This design was run with modified .lib files in place of the original ASAP7 PDK's. Gate delays, capacitances and power were changed (see the excerpt below), so these are not the results of the original ASAP7. The PDK's .lef, .gds and wire RC files are unchanged.

<file path="config.mk">
export PLATFORM = asap7
export DESIGN_NAME = card_dealer
export DESIGN_NICKNAME = d
export VERILOG_FILES = /design/src/rtl/card_dealer.sv
export SDC_FILE = /design/constraint.sdc
export NUM_CORES = 1
export LEC_CHECK = 0
export ABC_AREA = 0
export ABC_CLOCK_PERIOD_IN_PS = 1210
export BUFFER_PORTS_ARGS = -buffer_cell BUFx2_ASAP7_75t_R
export CAP_MARGIN = 25
export CELL_PAD_IN_SITES_DETAIL_PLACEMENT = 0
export CELL_PAD_IN_SITES_GLOBAL_PLACEMENT = 1
export CORE_MARGIN = 1
export CORE_UTILIZATION = 40
export CORNER = TC
export CTS_BUF_LIST = BUFx4_ASAP7_75t_R
export DETAILED_ROUTE_END_ITERATION = 8
export PLACE_DENSITY_LB_ADDON = 0.15
export SLEW_MARGIN = 20
export SYNTH_ARGS = -nofsm -noshare
export SYNTH_HDL_FRONTEND = slang
export SYNTH_SLANG_ARGS = --single-unit
export TC_NLDM_LIB_FILES = /design/modified/asap7sc7p5t_AO_RVT_TT_nldm_211120.lib /design/modified/asap7sc7p5t_INVBUF_RVT_TT_nldm_220122.lib /design/modified/asap7sc7p5t_OA_RVT_TT_nldm_211120.lib /design/modified/asap7sc7p5t_SIMPLE_RVT_TT_nldm_211120.lib /design/modified/asap7sc7p5t_SEQ_RVT_TT_nldm_220123.lib
</file>
<file path="constraint.sdc">
# times in ps, capacitances in fF
create_clock -name CLK -period 1210 [get_ports CLK]
set_input_delay 242 -clock CLK [delete_from_list [all_inputs] [get_ports CLK]]
set_output_delay 242 -clock CLK [all_outputs]
set_load 2 [all_outputs]
</file>
<file path="src/rtl/card_dealer.sv">
// Card source for the blackjack game: draws one card per request, without
// replacement, from a shoe of NUM_DECKS decks using a 16-bit LFSR.
module card_dealer #(
  parameter int          NUM_DECKS = 1,
  parameter logic [15:0] SEED      = 16'hACE1
) (
  input  logic       CLK,
  input  logic       RST_N,
  input  logic       REQ_I,
  input  logic       SHUFFLE_I,
  output logic       READY_O,
  output logic       CARD_VALID_O,
  output logic [3:0] CARD_O,
  output logic [3:0] RANK_O,
  output logic [7:0] CARDS_LEFT_O,
  output logic       DECK_EMPTY_O
);

  localparam logic [15:0] LFSR_INIT = (SEED == 16'h0000) ? 16'hACE1 : SEED;
  localparam logic [4:0]  FULL_CNT  = 5'(4 * NUM_DECKS);
  localparam logic [7:0]  FULL_LEFT = 8'(52 * NUM_DECKS);

  typedef enum logic [1:0] {S_IDLE, S_DRAW, S_SCAN, S_EMIT} state_t;

  state_t      r_state;
  state_t      w_state_nxt;
  logic [15:0] r_lfsr;
  logic [4:0]  r_cnt [13];
  logic [7:0]  r_left;
  logic [3:0]  r_probe;
  logic [3:0]  w_probe_nxt;
  logic [3:0]  r_rank;
  logic [3:0]  r_card;
  logic [3:0]  w_lfsr_mod;
  logic [3:0]  w_cand;
  logic        w_cand_avail;
  logic        w_probe_avail;
  logic        w_load;
  logic        w_dec;
  logic        w_fb;

  function automatic logic [3:0] next_rank(input logic [3:0] rk);
    return (rk == 4'd13) ? 4'd1 : rk + 4'd1;
  endfunction

  function automatic logic [3:0] bj_value(input logic [3:0] rk);
    return (rk > 4'd10) ? 4'd10 : rk;
  endfunction

  // Counters are stored 0-based, so rank r lives at index r-1.
  assign w_lfsr_mod    = (r_lfsr[3:0] >= 4'd13) ? r_lfsr[3:0] - 4'd13 : r_lfsr[3:0];
  assign w_cand        = w_lfsr_mod + 4'd1;
  assign w_cand_avail  = (r_cnt[w_cand - 4'd1] != 5'd0);
  assign w_probe_avail = (r_cnt[r_probe - 4'd1] != 5'd0);
  assign w_fb          = r_lfsr[15] ^ r_lfsr[13] ^ r_lfsr[12] ^ r_lfsr[10];
  assign w_dec         = (r_state == S_EMIT) && !SHUFFLE_I;

  assign READY_O      = (r_state == S_IDLE) && (r_left != 8'd0);
  assign CARD_VALID_O = (r_state == S_EMIT);
  assign CARD_O       = r_card;
  assign RANK_O       = r_rank;
  assign CARDS_LEFT_O = r_left;
  assign DECK_EMPTY_O = (r_left == 8'd0);

  always_ff @(posedge CLK or negedge RST_N) begin
    if (!RST_N) begin
      r_state <= S_IDLE;
      r_probe <= 4'd1;
    end else begin
      r_state <= w_state_nxt;
      r_probe <= w_probe_nxt;
    end
  end

  always_comb begin
    w_state_nxt = r_state;
    w_probe_nxt = r_probe;
    w_load      = 1'b0;
    if (SHUFFLE_I) begin
      w_state_nxt = S_IDLE;
    end else begin
      unique case (r_state)
        S_IDLE: if (REQ_I && READY_O) w_state_nxt = S_DRAW;
        S_DRAW: begin
          if (w_cand_avail) begin
            w_state_nxt = S_EMIT;
            w_probe_nxt = w_cand;
            w_load      = 1'b1;
          end else begin
            w_state_nxt = S_SCAN;
            w_probe_nxt = next_rank(w_cand);
          end
        end
        S_SCAN: begin
          if (w_probe_avail) begin
            w_state_nxt = S_EMIT;
            w_load      = 1'b1;
          end else begin
            w_probe_nxt = next_rank(r_probe);
          end
        end
        S_EMIT:  w_state_nxt = S_IDLE;
        default: w_state_nxt = S_IDLE;
      endcase
    end
  end

  // LFSR free-runs regardless of state or shuffle.
  always_ff @(posedge CLK or negedge RST_N) begin
    if (!RST_N) r_lfsr <= LFSR_INIT;
    else        r_lfsr <= {r_lfsr[14:0], w_fb};
  end

  always_ff @(posedge CLK or negedge RST_N) begin
    if (!RST_N) begin
      r_rank <= 4'd0;
      r_card <= 4'd0;
    end else if (w_load) begin
      r_rank <= w_probe_nxt;
      r_card <= bj_value(w_probe_nxt);
    end
  end

  always_ff @(posedge CLK or negedge RST_N) begin
    if (!RST_N) begin
      for (int i = 0; i < 13; i++) r_cnt[i] <= FULL_CNT;
      r_left <= FULL_LEFT;
    end else if (SHUFFLE_I) begin
      for (int i = 0; i < 13; i++) r_cnt[i] <= FULL_CNT;
      r_left <= FULL_LEFT;
    end else if (w_dec) begin
      r_cnt[r_rank - 4'd1] <= r_cnt[r_rank - 4'd1] - 5'd1;
      r_left               <= r_left - 8'd1;
    end
  end

endmodule

</file>
<file path="asap7_excerpts/config.mk">
# Some lines of asap7/config.mk
# The design's config.mk overrides what is set with ?=.
export DONT_USE_CELLS          = *x1p*_ASAP7* *xp*_ASAP7*
export DONT_USE_CELLS          += SDF* ICG*
export PLACE_DENSITY ?= 0.60
export MIN_ROUTING_LAYER       ?= M2
export MIN_CLK_ROUTING_LAYER   ?= M4
export MAX_ROUTING_LAYER       ?= M7
</file>
<file path="asap7_excerpts/tech.lef">
# Some lines of asap7/lef/asap7_tech_1x_201209.lef
LAYER M2
  TYPE ROUTING ;
  DIRECTION HORIZONTAL ;
  WIDTH 0.018 ;
  PITCH 0.045 0.036 ;
END M2
LAYER M3
  TYPE ROUTING ;
  DIRECTION VERTICAL ;
  PITCH 0.036 ;
  WIDTH 0.018 ;
END M3
LAYER M4
  TYPE ROUTING ;
  DIRECTION HORIZONTAL ;
  PITCH 0.048 ;
  WIDTH 0.024 ;
END M4
LAYER M5
  TYPE ROUTING ;
  DIRECTION VERTICAL ;
  PITCH 0.048 ;
  WIDTH 0.024 ;
END M5
LAYER M6
  TYPE ROUTING ;
  DIRECTION HORIZONTAL ;
  PITCH 0.064 ;
  WIDTH 0.032 ;
END M6
LAYER M7
  TYPE ROUTING ;
  DIRECTION VERTICAL ;
  PITCH 0.064 ;
  WIDTH 0.032 ;
  TYPE ROUTING ;
  DIRECTION VERTICAL ;
END M7
# Some lines of asap7/lef/asap7sc7p5t_28_R_1x_220121a.lef
SITE asap7sc7p5t
  CLASS CORE ;
  SIZE 0.054 BY 0.270 ;
END asap7sc7p5t
</file>
<file path="asap7_excerpts/setRC.tcl">
# Some lines of asap7/setRC.tcl
# Resistance in kohm and capacitance in fF, per um of wire. Final timing uses extracted values instead.
set_layer_rc -layer M2 -resistance 4.62311E-02 -capacitance 1.84542E-01
set_layer_rc -layer M3 -resistance 3.63251E-02 -capacitance 1.53955E-01
set_layer_rc -layer M4 -resistance 2.03083E-02 -capacitance 1.89434E-01
set_layer_rc -layer M5 -resistance 1.93005E-02 -capacitance 1.71593E-01
set_layer_rc -layer M6 -resistance 1.18619E-02 -capacitance 1.76146E-01
set_layer_rc -layer M7 -resistance 1.25311E-02 -capacitance 1.47030E-01
set_wire_rc -signal -resistance 3.23151E-02 -capacitance 1.73323E-01
set_wire_rc -clock -resistance 5.13971E-02 -capacitance 1.44549E-01
</file>
<file path="asap7_excerpts/modified/cells.lib">
/* modified .lib (not the original values) */
/* An excerpt, not the whole library; the values are the modified ones that the flow read. Cells:
   for some kinds of gate, the type with the most total area after synthesis of the first run. It
   also covers part of the worst setup path after synthesis of the first run. Delay tables are given
   for some arcs of that path, cut to the rows and columns near its slews and loads. Of an arc's
   conditions, only those that set its delay on the path are kept. Further tables are examples, with
   their first few index points only. All files have the units and conditions of the first.
   Everything else is left out. */
/* /design/modified/asap7sc7p5t_AO_RVT_TT_nldm_211120.lib (modified) */
library (asap7sc7p5t_AO_RVT_TT_nldm_211120) {
  delay_model : table_lookup;
  capacitive_load_unit (1,ff);
  leakage_power_unit : "1pW";
  time_unit : "1ps";
  voltage_unit : "1V";
  nom_voltage : 0.7;
  lu_table_template (delay_template_7x7_x1) {
    variable_1 : input_net_transition;
    variable_2 : total_output_net_capacitance;
  }
  cell (AO21x1_ASAP7_75t_R) {
    area : 0.08748;
    leakage_power () {
      value : 54.5999;
    }
    pin (Y) {
      direction : output;
      function : "(A1 * A2) + (B)";
      max_capacitance : 46.08;
    }
    pin (A1) {
      direction : input;
      capacitance : 0.511543;
    }
    pin (A2) {
      direction : input;
      capacitance : 0.524418;
    }
    pin (B) {
      direction : input;
      capacitance : 0.525078;
    }
  }
  cell (AOI21x1_ASAP7_75t_R) {
    area : 0.11664;
    pin (Y) {
      direction : output;
      function : "(!A1 * !B) + (!A2 * !B)";
      max_capacitance : 23.04;
      timing () {
        related_pin : "B";
        timing_sense : negative_unate;
        timing_type : combinational;
        when : "(A1 * !A2)";
        cell_rise (delay_template_7x7_x1) {
          index_1 ("20, 40");
          index_2 ("0.36, 0.72, 1.44");
          values ( \
            "20.531, 23.3625, 28.1393", \
            "26.435, 30.0969, 36.5689" \
          );
        }
      }
    }
    pin (A1) {
      direction : input;
      capacitance : 1.02352;
    }
    pin (A2) {
      direction : input;
      capacitance : 0.886226;
    }
    pin (B) {
      direction : input;
      capacitance : 1.04362;
    }
  }
}
/* /design/modified/asap7sc7p5t_INVBUF_RVT_TT_nldm_220122.lib (modified) */
library (asap7sc7p5t_INVBUF_RVT_TT_nldm_211120) {
  lu_table_template (delay_template_7x7_x1) {
    variable_1 : input_net_transition;
    variable_2 : total_output_net_capacitance;
  }
  cell (BUFx2_ASAP7_75t_R) {
    area : 0.0729;
    leakage_power () {
      value : 77.7628;
    }
    pin (Y) {
      direction : output;
      function : "A";
      max_capacitance : 92.16;
      timing () {
        related_pin : "A";
        timing_sense : positive_unate;
        timing_type : combinational;
        cell_fall (delay_template_7x7_x1) {
          index_1 ("5, 10");
          index_2 ("2.88, 5.76");
          values ( \
            "26.2516, 32.6722", \
            "28.3341, 34.7555" \
          );
        }
      }
    }
    pin (A) {
      direction : input;
      capacitance : 0.55565;
    }
  }
  cell (INVx1_ASAP7_75t_R) {
    area : 0.04374;
    leakage_power () {
      value : 28.1373;
    }
    pin (Y) {
      direction : output;
      function : "!A";
      max_capacitance : 46.08;
      timing () {
        related_pin : "A";
        timing_sense : negative_unate;
        timing_type : combinational;
        cell_fall (delay_template_7x7_x1) {
          index_1 ("20, 40");
          index_2 ("0.72, 1.44");
          values ( \
            "17.0793, 22.6026", \
            "22.4246, 30.1202" \
          );
        }
      }
    }
    pin (A) {
      direction : input;
      capacitance : 0.731515;
    }
  }
}
/* /design/modified/asap7sc7p5t_OA_RVT_TT_nldm_211120.lib (modified) */
library (asap7sc7p5t_OA_RVT_TT_nldm_211120) {
  lu_table_template (delay_template_7x7_x1) {
    variable_1 : input_net_transition;
    variable_2 : total_output_net_capacitance;
  }
  power_lut_template (power_template_7x7_x1) {
    variable_1 : input_transition_time;
    variable_2 : total_output_net_capacitance;
  }
  cell (OA211x2_ASAP7_75t_R) {
    area : 0.11664;
    leakage_power () {
      value : 55.4561;
    }
    pin (Y) {
      direction : output;
      function : "(A1 * B * C) + (A2 * B * C)";
      max_capacitance : 92.16;
      timing () {
        related_pin : "B";
        timing_sense : positive_unate;
        timing_type : combinational;
        when : "(A1 * A2 * C)";
        cell_fall (delay_template_7x7_x1) {
          index_1 ("10, 20, 40");
          index_2 ("1.44, 2.88, 5.76");
          values ( \
            "69.9873, 77.6684, 89.8098", \
            "76.258, 83.9021, 96.1257", \
            "90.6828, 98.2258, 110.546" \
          );
        }
      }
      internal_power () {
        related_pin : "C";
        when : "(!A1 * A2 * B)";
        rise_power (power_template_7x7_x1) {
          index_1 ("5, 10");
          index_2 ("1.44, 2.88, 5.76");
          values ( \
            "0.217117, 0.224248, 0.23336", \
            "0.214843, 0.222135, 0.231873" \
          );
        }
      }
    }
    pin (A1) {
      direction : input;
      capacitance : 0.497854;
    }
    pin (A2) {
      direction : input;
      capacitance : 0.527246;
    }
    pin (B) {
      direction : input;
      capacitance : 0.401688;
    }
    pin (C) {
      direction : input;
      capacitance : 0.412543;
    }
  }
}
/* /design/modified/asap7sc7p5t_SIMPLE_RVT_TT_nldm_211120.lib (modified) */
library (asap7sc7p5t_SIMPLE_RVT_TT_nldm_211120) {
  lu_table_template (delay_template_7x7_x1) {
    variable_1 : input_net_transition;
    variable_2 : total_output_net_capacitance;
  }
  power_lut_template (power_template_7x7_x1) {
    variable_1 : input_transition_time;
    variable_2 : total_output_net_capacitance;
  }
  cell (AND3x1_ASAP7_75t_R) {
    area : 0.08748;
    leakage_power () {
      value : 37.2812;
    }
    pin (Y) {
      direction : output;
      function : "(A * B * C)";
      max_capacitance : 46.08;
      timing () {
        related_pin : "B";
        timing_sense : positive_unate;
        timing_type : combinational;
        cell_rise (delay_template_7x7_x1) {
          index_1 ("80, 160");
          index_2 ("0.72, 1.44, 2.88");
          values ( \
            "40.424, 44.7595, 52.2237", \
            "49.3621, 53.9279, 61.5142" \
          );
        }
      }
    }
    pin (A) {
      direction : input;
      capacitance : 0.678218;
    }
    pin (B) {
      direction : input;
      capacitance : 0.635967;
    }
    pin (C) {
      direction : input;
      capacitance : 0.635133;
    }
  }
  cell (NAND2x1_ASAP7_75t_R) {
    area : 0.08748;
    leakage_power () {
      value : 57.4784;
    }
    pin (Y) {
      direction : output;
      function : "(!A) + (!B)";
      max_capacitance : 46.08;
      timing () {
        related_pin : "A";
        timing_sense : negative_unate;
        timing_type : combinational;
        cell_rise (delay_template_7x7_x1) {
          index_1 ("5, 10");
          index_2 ("0.72, 1.44");
          values ( \
            "14.943, 19.2115", \
            "17.4132, 21.8218" \
          );
        }
      }
      internal_power () {
        related_pin : "B";
        rise_power (power_template_7x7_x1) {
          index_1 ("5, 10");
          index_2 ("0.72, 1.44");
          values ( \
            "0.172567, 0.179431", \
            "0.165778, 0.171156" \
          );
        }
      }
    }
    pin (A) {
      direction : input;
      capacitance : 0.861459;
    }
    pin (B) {
      direction : input;
      capacitance : 0.861588;
    }
  }
  cell (NOR2x1_ASAP7_75t_R) {
    area : 0.08748;
    leakage_power () {
      value : 54.1614;
    }
    pin (Y) {
      direction : output;
      function : "(!A * !B)";
      max_capacitance : 46.08;
      timing () {
        related_pin : "A";
        timing_sense : negative_unate;
        timing_type : combinational;
        cell_rise (delay_template_7x7_x1) {
          index_1 ("5, 10, 20");
          index_2 ("0.72, 1.44, 2.88");
          values ( \
            "17.9476, 23.3731, 34.0614", \
            "20.8552, 26.3235, 37.0674", \
            "25.4717, 31.5566, 42.3581" \
          );
        }
      }
    }
    pin (A) {
      direction : input;
      capacitance : 0.971319;
    }
    pin (B) {
      direction : input;
      capacitance : 0.986665;
    }
  }
  cell (OR3x1_ASAP7_75t_R) {
    area : 0.08748;
    leakage_power () {
      value : 64.2112;
    }
    pin (Y) {
      direction : output;
      function : "(A) + (B) + (C)";
      max_capacitance : 46.08;
    }
    pin (A) {
      direction : input;
      capacitance : 0.556018;
    }
    pin (B) {
      direction : input;
      capacitance : 0.519878;
    }
    pin (C) {
      direction : input;
      capacitance : 0.520147;
    }
  }
  cell (OR4x1_ASAP7_75t_R) {
    area : 0.10206;
    pin (Y) {
      direction : output;
      function : "(A) + (B) + (C) + (D)";
      max_capacitance : 46.08;
      timing () {
        related_pin : "C";
        timing_sense : positive_unate;
        timing_type : combinational;
        cell_fall (delay_template_7x7_x1) {
          index_1 ("10, 20, 40");
          index_2 ("0.72, 1.44, 2.88");
          values ( \
            "44.7967, 49.7223, 57.7165", \
            "47.2429, 52.1868, 60.1594", \
            "51.9114, 56.8395, 64.7991" \
          );
        }
      }
    }
    pin (A) {
      direction : input;
      capacitance : 0.560404;
    }
    pin (B) {
      direction : input;
      capacitance : 0.518744;
    }
    pin (C) {
      direction : input;
      capacitance : 0.51491;
    }
    pin (D) {
      direction : input;
      capacitance : 0.533198;
    }
  }
  cell (TIEHIx1_ASAP7_75t_R) {
    area : 0.04374;
    leakage_power () {
      value : 0.341965;
    }
    pin (H) {
      direction : output;
      function : "1";
    }
  }
  cell (XNOR2x2_ASAP7_75t_R) {
    area : 0.16038;
    leakage_power () {
      value : 94.6148;
    }
    pin (Y) {
      direction : output;
      function : "(A * B) + (!A * !B)";
      max_capacitance : 92.16;
      timing () {
        related_pin : "A";
        timing_sense : positive_unate;
        timing_type : combinational;
        when : "B";
        cell_rise (delay_template_7x7_x1) {
          index_1 ("5, 10, 20");
          index_2 ("1.44, 2.88, 5.76");
          values ( \
            "27.0364, 31.5991, 39.4349", \
            "28.4619, 33.024, 40.8613", \
            "31.2375, 35.7845, 43.5927" \
          );
        }
      }
    }
    pin (A) {
      direction : input;
      capacitance : 0.972655;
    }
    pin (B) {
      direction : input;
      capacitance : 0.940348;
    }
  }
}
/* /design/modified/asap7sc7p5t_SEQ_RVT_TT_nldm_220123.lib (modified) */
library (asap7sc7p5t_SEQ_RVT_TT_nldm_220123) {
  lu_table_template (delay_template_7x7) {
    variable_1 : input_net_transition;
    variable_2 : total_output_net_capacitance;
  }
  power_lut_template (passive_power_template_7x1) {
    variable_1 : input_transition_time;
  }
  cell (DFFASRHQNx1_ASAP7_75t_R) {
    area : 0.37908;
    leakage_power () {
      value : 132.735;
    }
    pin (QN) {
      direction : output;
      function : "IQN";
      max_capacitance : 46.08;
      timing () {
        related_pin : "CLK";
        timing_sense : non_unate;
        timing_type : rising_edge;
        cell_rise (delay_template_7x7) {
          index_1 ("5, 10");
          index_2 ("0.72, 1.44");
          values ( \
            "68.2104, 75.1086", \
            "70.5042, 77.4001" \
          );
        }
      }
    }
    pin (CLK) {
      direction : input;
      capacitance : 0.527705;
      internal_power () {
        when : "(!D * !RESETN * !SETN * !QN)";
        rise_power (passive_power_template_7x1) {
          index_1 ("5, 10");
          values ( \
            "0.234972, 0.232415" \
          );
        }
      }
    }
    pin (D) {
      direction : input;
      capacitance : 0.640314;
    }
    pin (RESETN) {
      direction : input;
      capacitance : 0.843361;
    }
    pin (SETN) {
      direction : input;
      capacitance : 1.23057;
    }
    ff (IQN,IQNN) {
      clear : "!SETN";
      clocked_on : "CLK";
      next_state : "!D";
      preset : "!RESETN";
    }
  }
}
</file>
Results with the modified .lib:
The excerpt's cells in the synthesized netlist of the first run
Cells by type: DFFASRHQNx1 (count 102, area of all instances 38.666 um^2); NAND2x1 (count 84, area of all instances 7.348 um^2); OA211x2 (count 56, area of all instances 6.532 um^2); INVx1 (count 99, area of all instances 4.330 um^2); OR3x1 (count 41, area of all instances 3.587 um^2); AO21x1 (count 40, area of all instances 3.499 um^2); BUFx2 (count 40, area of all instances 2.916 um^2); AND3x1 (count 30, area of all instances 2.624 um^2); XNOR2x2 (count 13, area of all instances 2.085 um^2); OR4x1 (count 15, area of all instances 1.531 um^2); NOR2x1 (count 14, area of all instances 1.225 um^2); AOI21x1 (count 7, area of all instances 0.816 um^2); TIEHIx1 (count 1, area of all instances 0.044 um^2); types not in the excerpt (29) (count 187, area of all instances 22.264 um^2); total (count 729, area of all instances 97.467 um^2).

Slew, load and delay along the worst setup path after synthesis of the first run
OpenSTA, ideal clock, no wires.

Kind: in2reg. Arrival at the input port: 242.0 ps.

Arc by arc: BUFx2 (pins A -> Y, transitions fall -> fall, slew at the input 0.0 ps, fanout 8, output load 4.89 fF, cell delay 28.7 ps); INVx1 (pins A -> Y, transitions fall -> rise, slew at the input 25.4 ps, fanout 10, output load 6.12 fF, cell delay 60.7 ps); AND3x1 (pins B -> Y, transitions rise -> rise, slew at the input 96.2 ps, fanout 2, output load 1.19 fF, cell delay 45.1 ps); INVx1 (pins A -> Y, transitions rise -> fall, slew at the input 20.7 ps, fanout 2, output load 1.04 fF, cell delay 19.8 ps); OR4x1 (pins C -> Y, transitions fall -> fall, slew at the input 20.9 ps, fanout 1, output load 0.40 fF, cell delay 45.3 ps); OA211x2 (pins C -> Y, transitions fall -> fall, slew at the input 14.4 ps, fanout 4, output load 2.48 fF, cell delay 81.9 ps); OA211x2 (pins B -> Y, transitions fall -> fall, slew at the input 36.4 ps, fanout 1, output load 1.04 fF, cell delay 86.0 ps); AOI21x1 (pins B -> Y, transitions fall -> rise, slew at the input 29.5 ps, fanout 1, output load 0.64 fF, cell delay 25.8 ps).

Data arrival time: 635.2 ps. Required time: 1176.2 ps. Path slack: 541.0 ps.

Results with the modified .lib:
==> results of run 1 <==
## cell families after synthesis
| kind of cell | after synthesis | share of synthesized area (%) |
|---|---|---|
| AO/OA/AOI/OAI | 203 | 24.6 |
| other | 1 | 0.0449 |
| buffers and inverters | 153 | 8.86 |
| AND/OR/NAND/NOR | 255 | 24.4 |
| XOR/XNOR | 15 | 2.47 |
| flip-flops | 102 | 39.7 |
## registers in the layout, summed over array words and instances, names as in the netlist
name          count
r_probe           4
RANK_O            4
r_cnt            65
r_lfsr           16
r_state           2
CARD_O            3
CARDS_LEFT_O      8
## cells in the final DEF, fill, tap and decap left out, drive strengths merged
cell type  count
INV          110
DFFASRHQN    102
TIEHI        102
NAND2         84
OA211         56
OR3           41
AO21          40
BUF           40
OA21          36
AND3          30
AND2          24
AO22          17
OR4           15
NOR2          15
XNOR2         13
OR2           13
AO221         13
AND5          12
AND4          11
OAI21          8
AOI21          7
AO32           6
NAND3          6
OA33           4
AOI22          3
OA31           3
AO31           3
AOI221         3
NOR3           2
OR5            2
OA222          2
XOR2           2
AOI211         1
AO222          1
## worst reg2reg max path, stage by stage (launching register included)
cell and delay, ps:
DFFASRHQNx1 81, BUFx3 54, INVx1 123, OA211x2 170
AO21x1 42, AO221x1 51, AO21x1 79, OR2x2 52
OR3x1 39, XOR2x2 71, OA211x2 77
## layout make-up
type,count,area [sq um]
Inverter,105,4.74
Fill cell,1241,134
Tap cell,114,3.32
Sequential cell,102,38.7
Clock inverter,5,0.408
Multi-Input combinational cell,473,50.1
Clock buffer,11,1.12
Timing Repair Buffer,29,2.39
Tie cell,102,4.46
## power by group through the flow
| stage | registers [mW] | logic, mW | clock network, mW |
|---|---|---|---|
| after floorplan | 0.0766 | 0.226 | 0 |
| after global placement | 0.0881 | 0.242 | 0 |
| after detailed placement | 0.0881 | 0.242 | 0 |
| after CTS | 0.0859 | 0.243 | 0.0623 |
| after global routing | 0.0840 | 0.259 | 0.0650 |
| final | 0.0833 | 0.250 | 0.0610 |
## worst max path at each step
stage,cells past startpoint,startpoint,to,slack (ps)
floorplan,8,SHUFFLE_I,CARD_O[1],541
global placement,10,RANK_O[0],r_cnt[4],376
detailed placement,10,RANK_O[0],r_cnt[14],365
CTS,10,RANK_O[0],r_cnt[54],359
global route,10,RANK_O[0],r_cnt[14],332
finish,10,RANK_O[0],r_cnt[54],348
## per-layer routing
| metal | track usage (%) | share of wire (%) |
|---|---|---|
| M4 | 2.07 | 9.4 |
| M2 | 22.8 | 38 |
| M3 | 19.7 | 51 |
| M5 | 1.69 | 1.7 |
| M6 | 0 | 0 |
| M7 | 0 | 0 |
## per-stage QoR
stage,cells,worst slack (ps),instance area (sq um),util (%),hold WS [ps]
global route,941,332,105,44.0,71.0
CTS,939,359,105,43.9,68.8
finish,941,348,105,44.0,68.8
global placement,923,376,103,43.2,70.5
detailed placement,923,365,103,43.2,71.5
floorplan,830,541,102,-,69.9
==> reports/qor.csv, run 1 <==
metric;value;unit
hold_viol;0;
initialDrtViolationCount;243;
setup_tns;0;ps
via_per_inst;7.85;
cts_inserted_buffers;9;
holdPathEnd;r_lfsr[10];
synth_cell_types;42;
relSlewSlack;26.1;%
reg2reg_to;r_cnt[54];
clock_path_buffers;2;
coreArea;239;sq um
clkPwrFrac;15.5;%
fp.dieW;17.6;microns
cts.sinks;102;
p_leak;36.3;nW
setup_viol;0;
p_int;0.198;mW
drc_errors;0;
cts_tree;done;
synth_area;97.5;sq um
rrSetupSlack;348;ps
clk_latency;88;ps
p_sw_share;49.8;%
end_kind;flop;
synth-main-ff-cell;DFFASRHQNx1;
hold_path.class;reg -> reg;
ys_ff_latch;102;
min_period_over_period;71.3;%
dp.final_hpwl;1.75;mm
start_util;40.7;%
routed-wl-m3;1.23;mm
pwr-share-seq;21.2;%
final-max-slew-violation-count;0;
die-area;310;sq um
io_pins;23;
cpLargestDelayFamily;compound AO/OA/AOI/OAI gates;
syn_inst;729;
post-synth-top-area-cell;DFFASRHQNx1;
cts_resized;0;
drt_wl_total;2.44;mm
wl_per_cell;2.59;microns
insertedDiodeCount;0;
reg2reg_depth;10;
required;1270;ps
power.density;3740;nW/um^2
crit_type;reg -> reg;
finalClockSkew;8.82;ps
max_cap_viol_count;0;
worst_setup_path_start_kind;flop;
drt-pass1-iter-count;4;
synthArstFlopShare;100;%
rr_startpoint;RANK_O[0];
grt_pass1_vias;6398;
area_delta_synth_final;7.97;%
io_buffers;22;
ant_nets;0;
track_usage;9.52;%
hold_depth;1;
ys_seq_area_share;39.7;%
nNetsFinal;826;
grt_pass1_wl;3.63;mm
die_y;17.6;microns
max_freq;1.16;GHz
peakVddDrop;1.72;mV
status;completed;
fin_crit;862;ps
max_stage_delay;167;ps
drive_gt1_share;25.5;%
ys_top_cells_by_area;DFFASRHQNx1, NAND2x1, OA211x2;
critical_path_arrival;923;ps
clkTransAtPathRegs;40;ps
p_switching;0.196;mW
gp_congestion;0.592;
yosys.area.top_type_share;39.7;%
vias;7385;
ctsRootBufferMaster;BUFx4;
wl_m2;934;microns
cts_setup_buffers;0;
worst_pin_slew;236;ps
rsz0062_at_grt;false;
crit_slowest_cell;OA211x2;
power;0.394;mW
hold_start;r_lfsr[9];
overflow;0;
grt_max_degree;70;
comb_power_share;63.4;%
h-tree-depth;3;
path_max_fanout;24;
synth.most_common_cell;DFFASRHQNx1;
ys_warn_count;1;
syn_avg_cell_area;0.134;sq um
m4RoutedLength;228;microns
path_buf_inv;2;
ys_top_cells_by_count;DFFASRHQNx1, INVx1, NAND2x1, OA211x2, OR3x1;
holdBufCountCts;0;
rows;57;
crit_chain;BUFx3, INVx1, OA211x2, AO21x1, AO221x1, AO21x1, OR2x2, OR3x1, XOR2x2, OA211x2;
(Power assumes the default switching activity.)
==> run 2, diff against run 1 <==
--- a/config.mk
+++ b/config.mk
@@ -6,7 +6,7 @@
 export NUM_CORES = 1
 export LEC_CHECK = 0
 export ABC_AREA = 0
-export ABC_CLOCK_PERIOD_IN_PS = 1210
+export ABC_CLOCK_PERIOD_IN_PS = 770
 export BUFFER_PORTS_ARGS = -buffer_cell BUFx2_ASAP7_75t_R
 export CAP_MARGIN = 25
 export CELL_PAD_IN_SITES_DETAIL_PLACEMENT = 0
==> constraint.sdc (replaced) <==
# times in ps, capacitances in fF
create_clock -name CLK -period 770 [get_ports CLK]
set_input_delay 154 -clock CLK [delete_from_list [all_inputs] [get_ports CLK]]
set_output_delay 154 -clock CLK [all_outputs]
set_load 2 [all_outputs]
Results with the modified .lib:
==> reports/qor.csv, run 2 (synthesis results as in run 1) <==
metric;value;unit;change
grt_max_degree;53;;-24%
drc_errors;0;;unchanged
fp.dieW;17.6;microns;unchanged
initialDrtViolationCount;219;;-9.9%
setup_tns;0;ps;unchanged
rrSetupSlack;20;ps;-328 ps
reg2reg_depth;10;;unchanged
die_y;17.6;microns;unchanged
start_util;40.7;%;unchanged
worst_pin_slew;169;ps;-67.2 ps
relSlewSlack;47.1;%;+21 points
clk_latency;89;ps;about the same
fin_cells;957;;+1.7%
critical_path_arrival;814;ps;-108 ps
crit_chain;BUFx3, INVx3, AO32x1, OA31x2, OAI21x1, AO31x2, AOI22x1, OA211x2, OA211x2, AOI21x1;;
cts_setup_buffers;0;;unchanged
hold_path.class;reg -> reg;;
crit_cells;10;;unchanged
crit_slowest_cell;DFFASRHQNx1;;
p_leak;37.8;nW;+4.1%
final-max-slew-violation-count;0;;unchanged
placed_area;105;sq um;+1.6%
fillers;1249;;+0.64%
cts_resized;0;;unchanged
dp_cells;941;;+2.0%
clock_path_buffers;2;;unchanged
cts_tree;done;;
cpLargestDelayFamily;compound AO/OA/AOI/OAI gates;;
final_cell_mix;DFFASRHQNx1, TIEHIx1, INVx1;;
reg2reg_to;CARD_O[1];;
path_buf_inv;2;;unchanged
rr_startpoint;r_probe[0];;
clkTransAtPathRegs;45;ps;+6 ps
ant_nets;0;;unchanged
nNetsFinal;842;;+1.9%
max_cap_viol_count;0;;unchanged
wl_per_cell;2.62;microns;+1.1%
holdBufCountCts;0;;unchanged
required;835;ps;-436 ps
power.density;5950;nW/um^2;+59%
via_per_inst;7.86;;about the same
h-tree-depth;3;;unchanged
status;completed;;
vias;7518;;+1.8%
grt_pass1_wl;3.80;mm;+4.6%
endpoint;CARD_O[1];;
drt-pass1-iter-count;7;;+3
path_max_fanout;13;;-46%
io_buffers;22;;unchanged
fin_crit;750;ps;-112 ps
hold_viol;0;;unchanged
hold_slack;67.4;ps;-1.43 ps
largest_reg_flops;65;;unchanged
crit_start;r_probe[0];;
overflow;0;;unchanged
cts_inserted_buffers;9;;unchanged
io_pins;23;;unchanged
grt_pass1_vias;6632;;+3.7%
crit_type;reg -> reg;;
dp.final_hpwl;1.83;mm;+4.8%
crit_top_cell;OA211x2;;
track_usage;9.89;%;+0.37 points
setup_viol;0;;unchanged
coreArea;239;sq um;unchanged
insertedDiodeCount;0;;unchanged
worst_setup_path_start_kind;flop;;
area_delta_synth_final;9.93;%;
largest-register;r_cnt;;
min_period_over_period;97.4;%;+26 points
drt_wl_total;2.51;mm;+2.8%
ctsRootBufferMaster;BUFx4;;
cts.sinks;102;;unchanged
die-area;310;sq um;unchanged
rsz0062_at_grt;false;;
end_kind;flop;;
rows;57;;unchanged
peakVddDrop;2.57;mV;+50%
finalClockSkew;8.25;ps;-0.573 ps
drive_gt1_share;26.9;%;+1.4 points
max_stage_delay;128;ps;-39 ps
gp_congestion;0.576;;-2.7%
max_freq;1.33;GHz;+15%
fin_area;107;sq um;+1.8%
run 2: cell count changes in the layout (fill, tap and decap cells not counted), sizes merged:
cell | before | now
BUF | 40 | 54
CKINVDC | 0 | 2
run 2: how the worst min path moves through the flow:
stage | start | depth (start not counted) | slack (ps) | end
after CTS | r_lfsr[4] | 1 | 66 | r_lfsr[5]
final | r_lfsr[4] | 1 | 67 | r_lfsr[5]
after global placement | r_lfsr[8] | 1 | 71 | r_lfsr[9]
after global routing | RST_N | 1 | 65 | r_lfsr[2]
after floorplan | r_lfsr[9] | 1 | 70 | r_lfsr[10]
after detailed placement | r_lfsr[11] | 1 | 71 | r_lfsr[12]
run 2: power by group:
part	total [mW]	leakage [nW]	switching, mW	internal, mW
Sequential	0.124	7.21	0.0191	0.105
Combinational	0.412	29.4	0.236	0.176
Clock	0.102	1.11	0.0681	0.0339
run 2: per-stage QoR:
step | total power [mW] | setup WS (ps) | utilization (%)
final | 0.638 | 20.2 | 44.8
after global routing | 0.660 | 2.68 | 44.8
after CTS | 0.636 | 27.8 | 44.8
after detailed placement | 0.534 | 35.2 | 43.9
after global placement | 0.535 | 47.2 | 43.9
after floorplan | 0.476 | 109 | -
run 2: final cells by class:
type | count | area [sq um] | share of cell area, %
Multi-Input combinational cell | 473 | 50.1 | 46.8
Sequential cell | 102 | 38.7 | 36.1
Inverter | 105 | 4.74 | 4.42
Tie cell | 102 | 4.46 | 4.16
Timing Repair Buffer | 45 | 3.76 | 3.51
Tap cell | 114 | 3.32 | 3.10
Clock inverter | 7 | 1.15 | 1.07
Clock buffer | 9 | 0.919 | 0.857
run 2: worst register-to-register path, stage delays in order, from the launching register on:
cell and delay, ps:
DFFASRHQNx1 128, BUFx3 62, INVx3 35, AO32x1 62
OA31x2 53, OAI21x1 61, AO31x2 88, AOI22x1 29
OA211x2 95, OA211x2 90, AOI21x1 26
run 2: per-layer routing:
metal / GRT usage [%] / wire length [microns] / up-vias
M4: 1.96 / 222 / 50
M6: 0.184 / 5 / 2
M7: 0.130 / 4 / -
M5: 2.28 / 57 / 2
M1: - / - / 2676
M2: 24.0 / 974 / 4280
M3: 19.9 / 1240 / 508
==> run 3, diff against run 2 <==
--- a/config.mk
+++ b/config.mk
@@ -5,7 +5,7 @@
 export SDC_FILE = /design/constraint.sdc
 export NUM_CORES = 1
 export LEC_CHECK = 0
-export ABC_AREA = 0
+export ABC_AREA = 1
 export ABC_CLOCK_PERIOD_IN_PS = 770
 export BUFFER_PORTS_ARGS = -buffer_cell BUFx2_ASAP7_75t_R
 export CAP_MARGIN = 25
Results with the modified .lib:
==> reports/qor.csv, run 3 <==
metric;value;unit;change
setup_tns;0;ps;unchanged
area_delta_synth_final;9.52;%;
hold_viol;0;;unchanged
final_cell_mix;INVx1, DFFASRHQNx1, TIEHIx1;;
synth.most_common_cell;INVx1;;
final_common_cell;INVx1;;
cts_tree;done;;
path_max_fanout;9;;-4
io_buffers;22;;unchanged
grt_max_degree;45;;-15%
crit_top_cell;NAND2x1;;
synthArstFlopShare;100;%;unchanged
rr_startpoint;r_lfsr[3];;
die_y;17.4;microns;-1.1%
yosys.area.top_type_share;40.7;%;+0.99 points
clock_path_buffers;2;;unchanged
grt_pass1_vias;6000;;-9.5%
worst_setup_path_start_kind;flop;;
synth_cell_types;36;;-14%
synthAdderAreaFrac;0;%;unchanged
setup_viol;0;;unchanged
ctsRootBufferMaster;BUFx4;;
endpoint;CARD_O[0];;
synth-main-ff-cell;DFFASRHQNx1;;
synth-xor-area-share;2.02;%;-0.44 points
gp_congestion;0.576;;about the same
cts.sinks;102;;unchanged
cts_setup_buffers;0;;unchanged
nNetsFinal;834;;-0.95%
fp.dieW;17.4;microns;-1.1%
reg2reg_to;CARD_O[0];;
insertedDiodeCount;0;;unchanged
power.density;5950;nW/um^2;about the same
dp.final_hpwl;1.62;mm;-12%
vias;6797;;-9.6%
max_cap_viol_count;0;;unchanged
ys_ff_latch;102;;unchanged
largest-register;r_cnt;;
required;830;ps;-5 ps
fin_crit;709;ps;-40.9 ps
wl_per_cell;2.33;microns;-11%
final-max-slew-violation-count;0;;unchanged
grt_pass1_wl;3.34;mm;-12%
ys_top_cells_by_area;DFFASRHQNx1, NAND2x1, INVx1;;
max_freq;1.41;GHz;+5.8%
max_stage_delay;116;ps;-12 ps
initialDrtViolationCount;193;;-12%
hold_path.class;reg -> reg;;
holdBufCountCts;0;;unchanged
worst_pin_slew;188;ps;+18.6 ps
clkTransAtPathRegs;38;ps;-7 ps
syn_avg_cell_area;0.132;sq um;-1.4%
synthSimpleGateAreaFrac;24.4;%;+0.072 points
rsz0062_at_grt;false;;
cpLargestDelayFamily;simple AND/OR/NAND/NOR gates;;
synth_comb_area_leader;simple AND/OR/NAND/NOR gates;;
overflow;0;;unchanged
post-synth-top-area-cell;DFFASRHQNx1;;
ys_seq_area_share;40.7;%;+0.99 points
ys_warn_count;1;;unchanged
ant_nets;0;;unchanged
crit_chain;NOR2x2, AOI21x1, INVx3, NAND2x1, AOI21x1, OAI21x1, NAND2x2, OR2x2, NAND2x1, NAND2x1, NAND2x2, NAND2x2, NAND2x1, AOI21x1, OAI21x1;;
crit_start;r_lfsr[3];;
clk_latency;88;ps;about the same
end_kind;flop;;
min_period_over_period;92.1;%;-5.3 points
reg2reg_depth;15;;+5
drt_wl_total;2.21;mm;-12%
track_usage;8.86;%;-1.0 points
drc_errors;0;;unchanged
ys_top_cells_by_count;INVx1, DFFASRHQNx1, NAND2x1, AND3x1, AND2x2;;
rrSetupSlack;61;ps;+41 ps
crit_type;reg -> reg;;
p_leak;34.1;nW;-9.8%
drive_gt1_share;17.1;%;-9.8 points
synth_area;95.1;sq um;-2.4%
synth_compound_area_share;23.0;%;-1.6 points
crit_slowest_cell;DFFASRHQNx1;;
coreArea;233;sq um;-2.8%
cts_resized;0;;unchanged
die-area;303;sq um;-2.2%
critical_path_arrival;769;ps;-46 ps
fillers;1227;;-1.8%
status;completed;;
syn_inst;721;;-1.1%
rows;56;;-1.8%
via_per_inst;7.18;;-8.6%
drt-pass1-iter-count;4;;-3
relSlewSlack;41.3;%;-5.8 points
crit_cells;15;;+5
h-tree-depth;3;;unchanged
hold_slack;63.0;ps;-4.33 ps
path_buf_inv;1;;-1
finalClockSkew;8.09;ps;-0.161 ps
start_util;40.9;%;+0.14 points
largest_reg_flops;65;;unchanged
cts_inserted_buffers;9;;unchanged
peakVddDrop;2.92;mV;+13%
io_pins;23;;unchanged
-- run 3: cell types whose count changed after synthesis, moves of 12 or more --
cell | previous run | this run
OA211x2 | 56 | 1
AOI21x1 | 7 | 31
INVx1 | 99 | 130
OAI21x1 | 8 | 29
AND2x2 | 24 | 47
AND3x1 | 30 | 56
NAND2x1 | 84 | 72
OR4x1 | 15 | 2
OA21x2 | 36 | 4
XNOR2x2 | 13 | 1
OR3x1 | 41 | 15
AO22x1 | 17 | 43
-- run 3: area by class of cell --
cell class / instances / area (sq um) / share of cell area (%)
multi-input combinational: 439 / 47.0 / 45.2
tap: 112 / 3.27 / 3.14
inverter: 142 / 6.52 / 6.26
tie: 102 / 4.46 / 4.28
clock inverter: 6 / 0.437 / 0.420
timing repair buffer: 34 / 2.74 / 2.63
sequential: 102 / 38.7 / 37.1
clock buffer: 10 / 1.02 / 0.980
-- run 3: logic make-up after synthesis --
logic type,count (synthesis)
other,1
AO/OA/AOI/OAI,182
AND/OR/NAND/NOR,245
buffers and inverters,179
XOR/XNOR,12
flip-flops,102
-- run 3: metrics by stage --
step | util, % | power (mW) | setup slack, ps | instances | area (sq um)
global placement | 44.1 | 0.528 | 82.1 | 931 | 103
detailed placement | 44.1 | 0.531 | 68.1 | 931 | 103
CTS | 44.8 | 0.625 | 57.2 | 947 | 104
finish | 44.8 | 0.620 | 61.1 | 947 | 104
global route | 44.8 | 0.649 | 34.2 | 947 | 104
floorplan | - | 0.469 | 129 | 822 | 99.5
-- run 3: worst min path at each step --
| stage | from | endpoint | depth (start not counted) | slack, ps |
|---|---|---|---|---|
| 6_report | r_lfsr[4] | r_lfsr[5] | 1 | 63 |
| 5_1_grt | r_lfsr[4] | r_lfsr[5] | 1 | 64 |
| 4_1_cts | r_lfsr[4] | r_lfsr[5] | 1 | 63 |
| 3_5_place_dp | r_lfsr[7] | r_lfsr[8] | 1 | 71 |
| 3_3_place_gp | r_lfsr[11] | r_lfsr[12] | 1 | 71 |
| 2_1_floorplan | r_lfsr[9] | r_lfsr[10] | 1 | 70 |
-- run 3: report_power, final --
part | total (mW) | internal (mW) | switching [mW]
clock | 0.0936 | 0.0342 | 0.0594
combinational | 0.393 | 0.149 | 0.243
sequential | 0.133 | 0.113 | 0.0205
total | 0.620 | 0.296 | 0.323
-- run 3: metal layers --
layer  GRT usage (%)  wire, microns  up-vias
M1                 -              -     2499
M2              21.6            879     3884
M3              18.4           1120      381
M4              2.00            181       33
M5              1.11             27        0
M6                 0              0        0
M7                 0              0        -
-- run 3: worst reg2reg max path: cells and delay by family (launching register included) --
kind                   cells  stage delay [ps]
AOI/OAI and AO/OA          5              225
buffers and inverters      1               43
DFF                        1              116
and+or+nand+nor            9              300
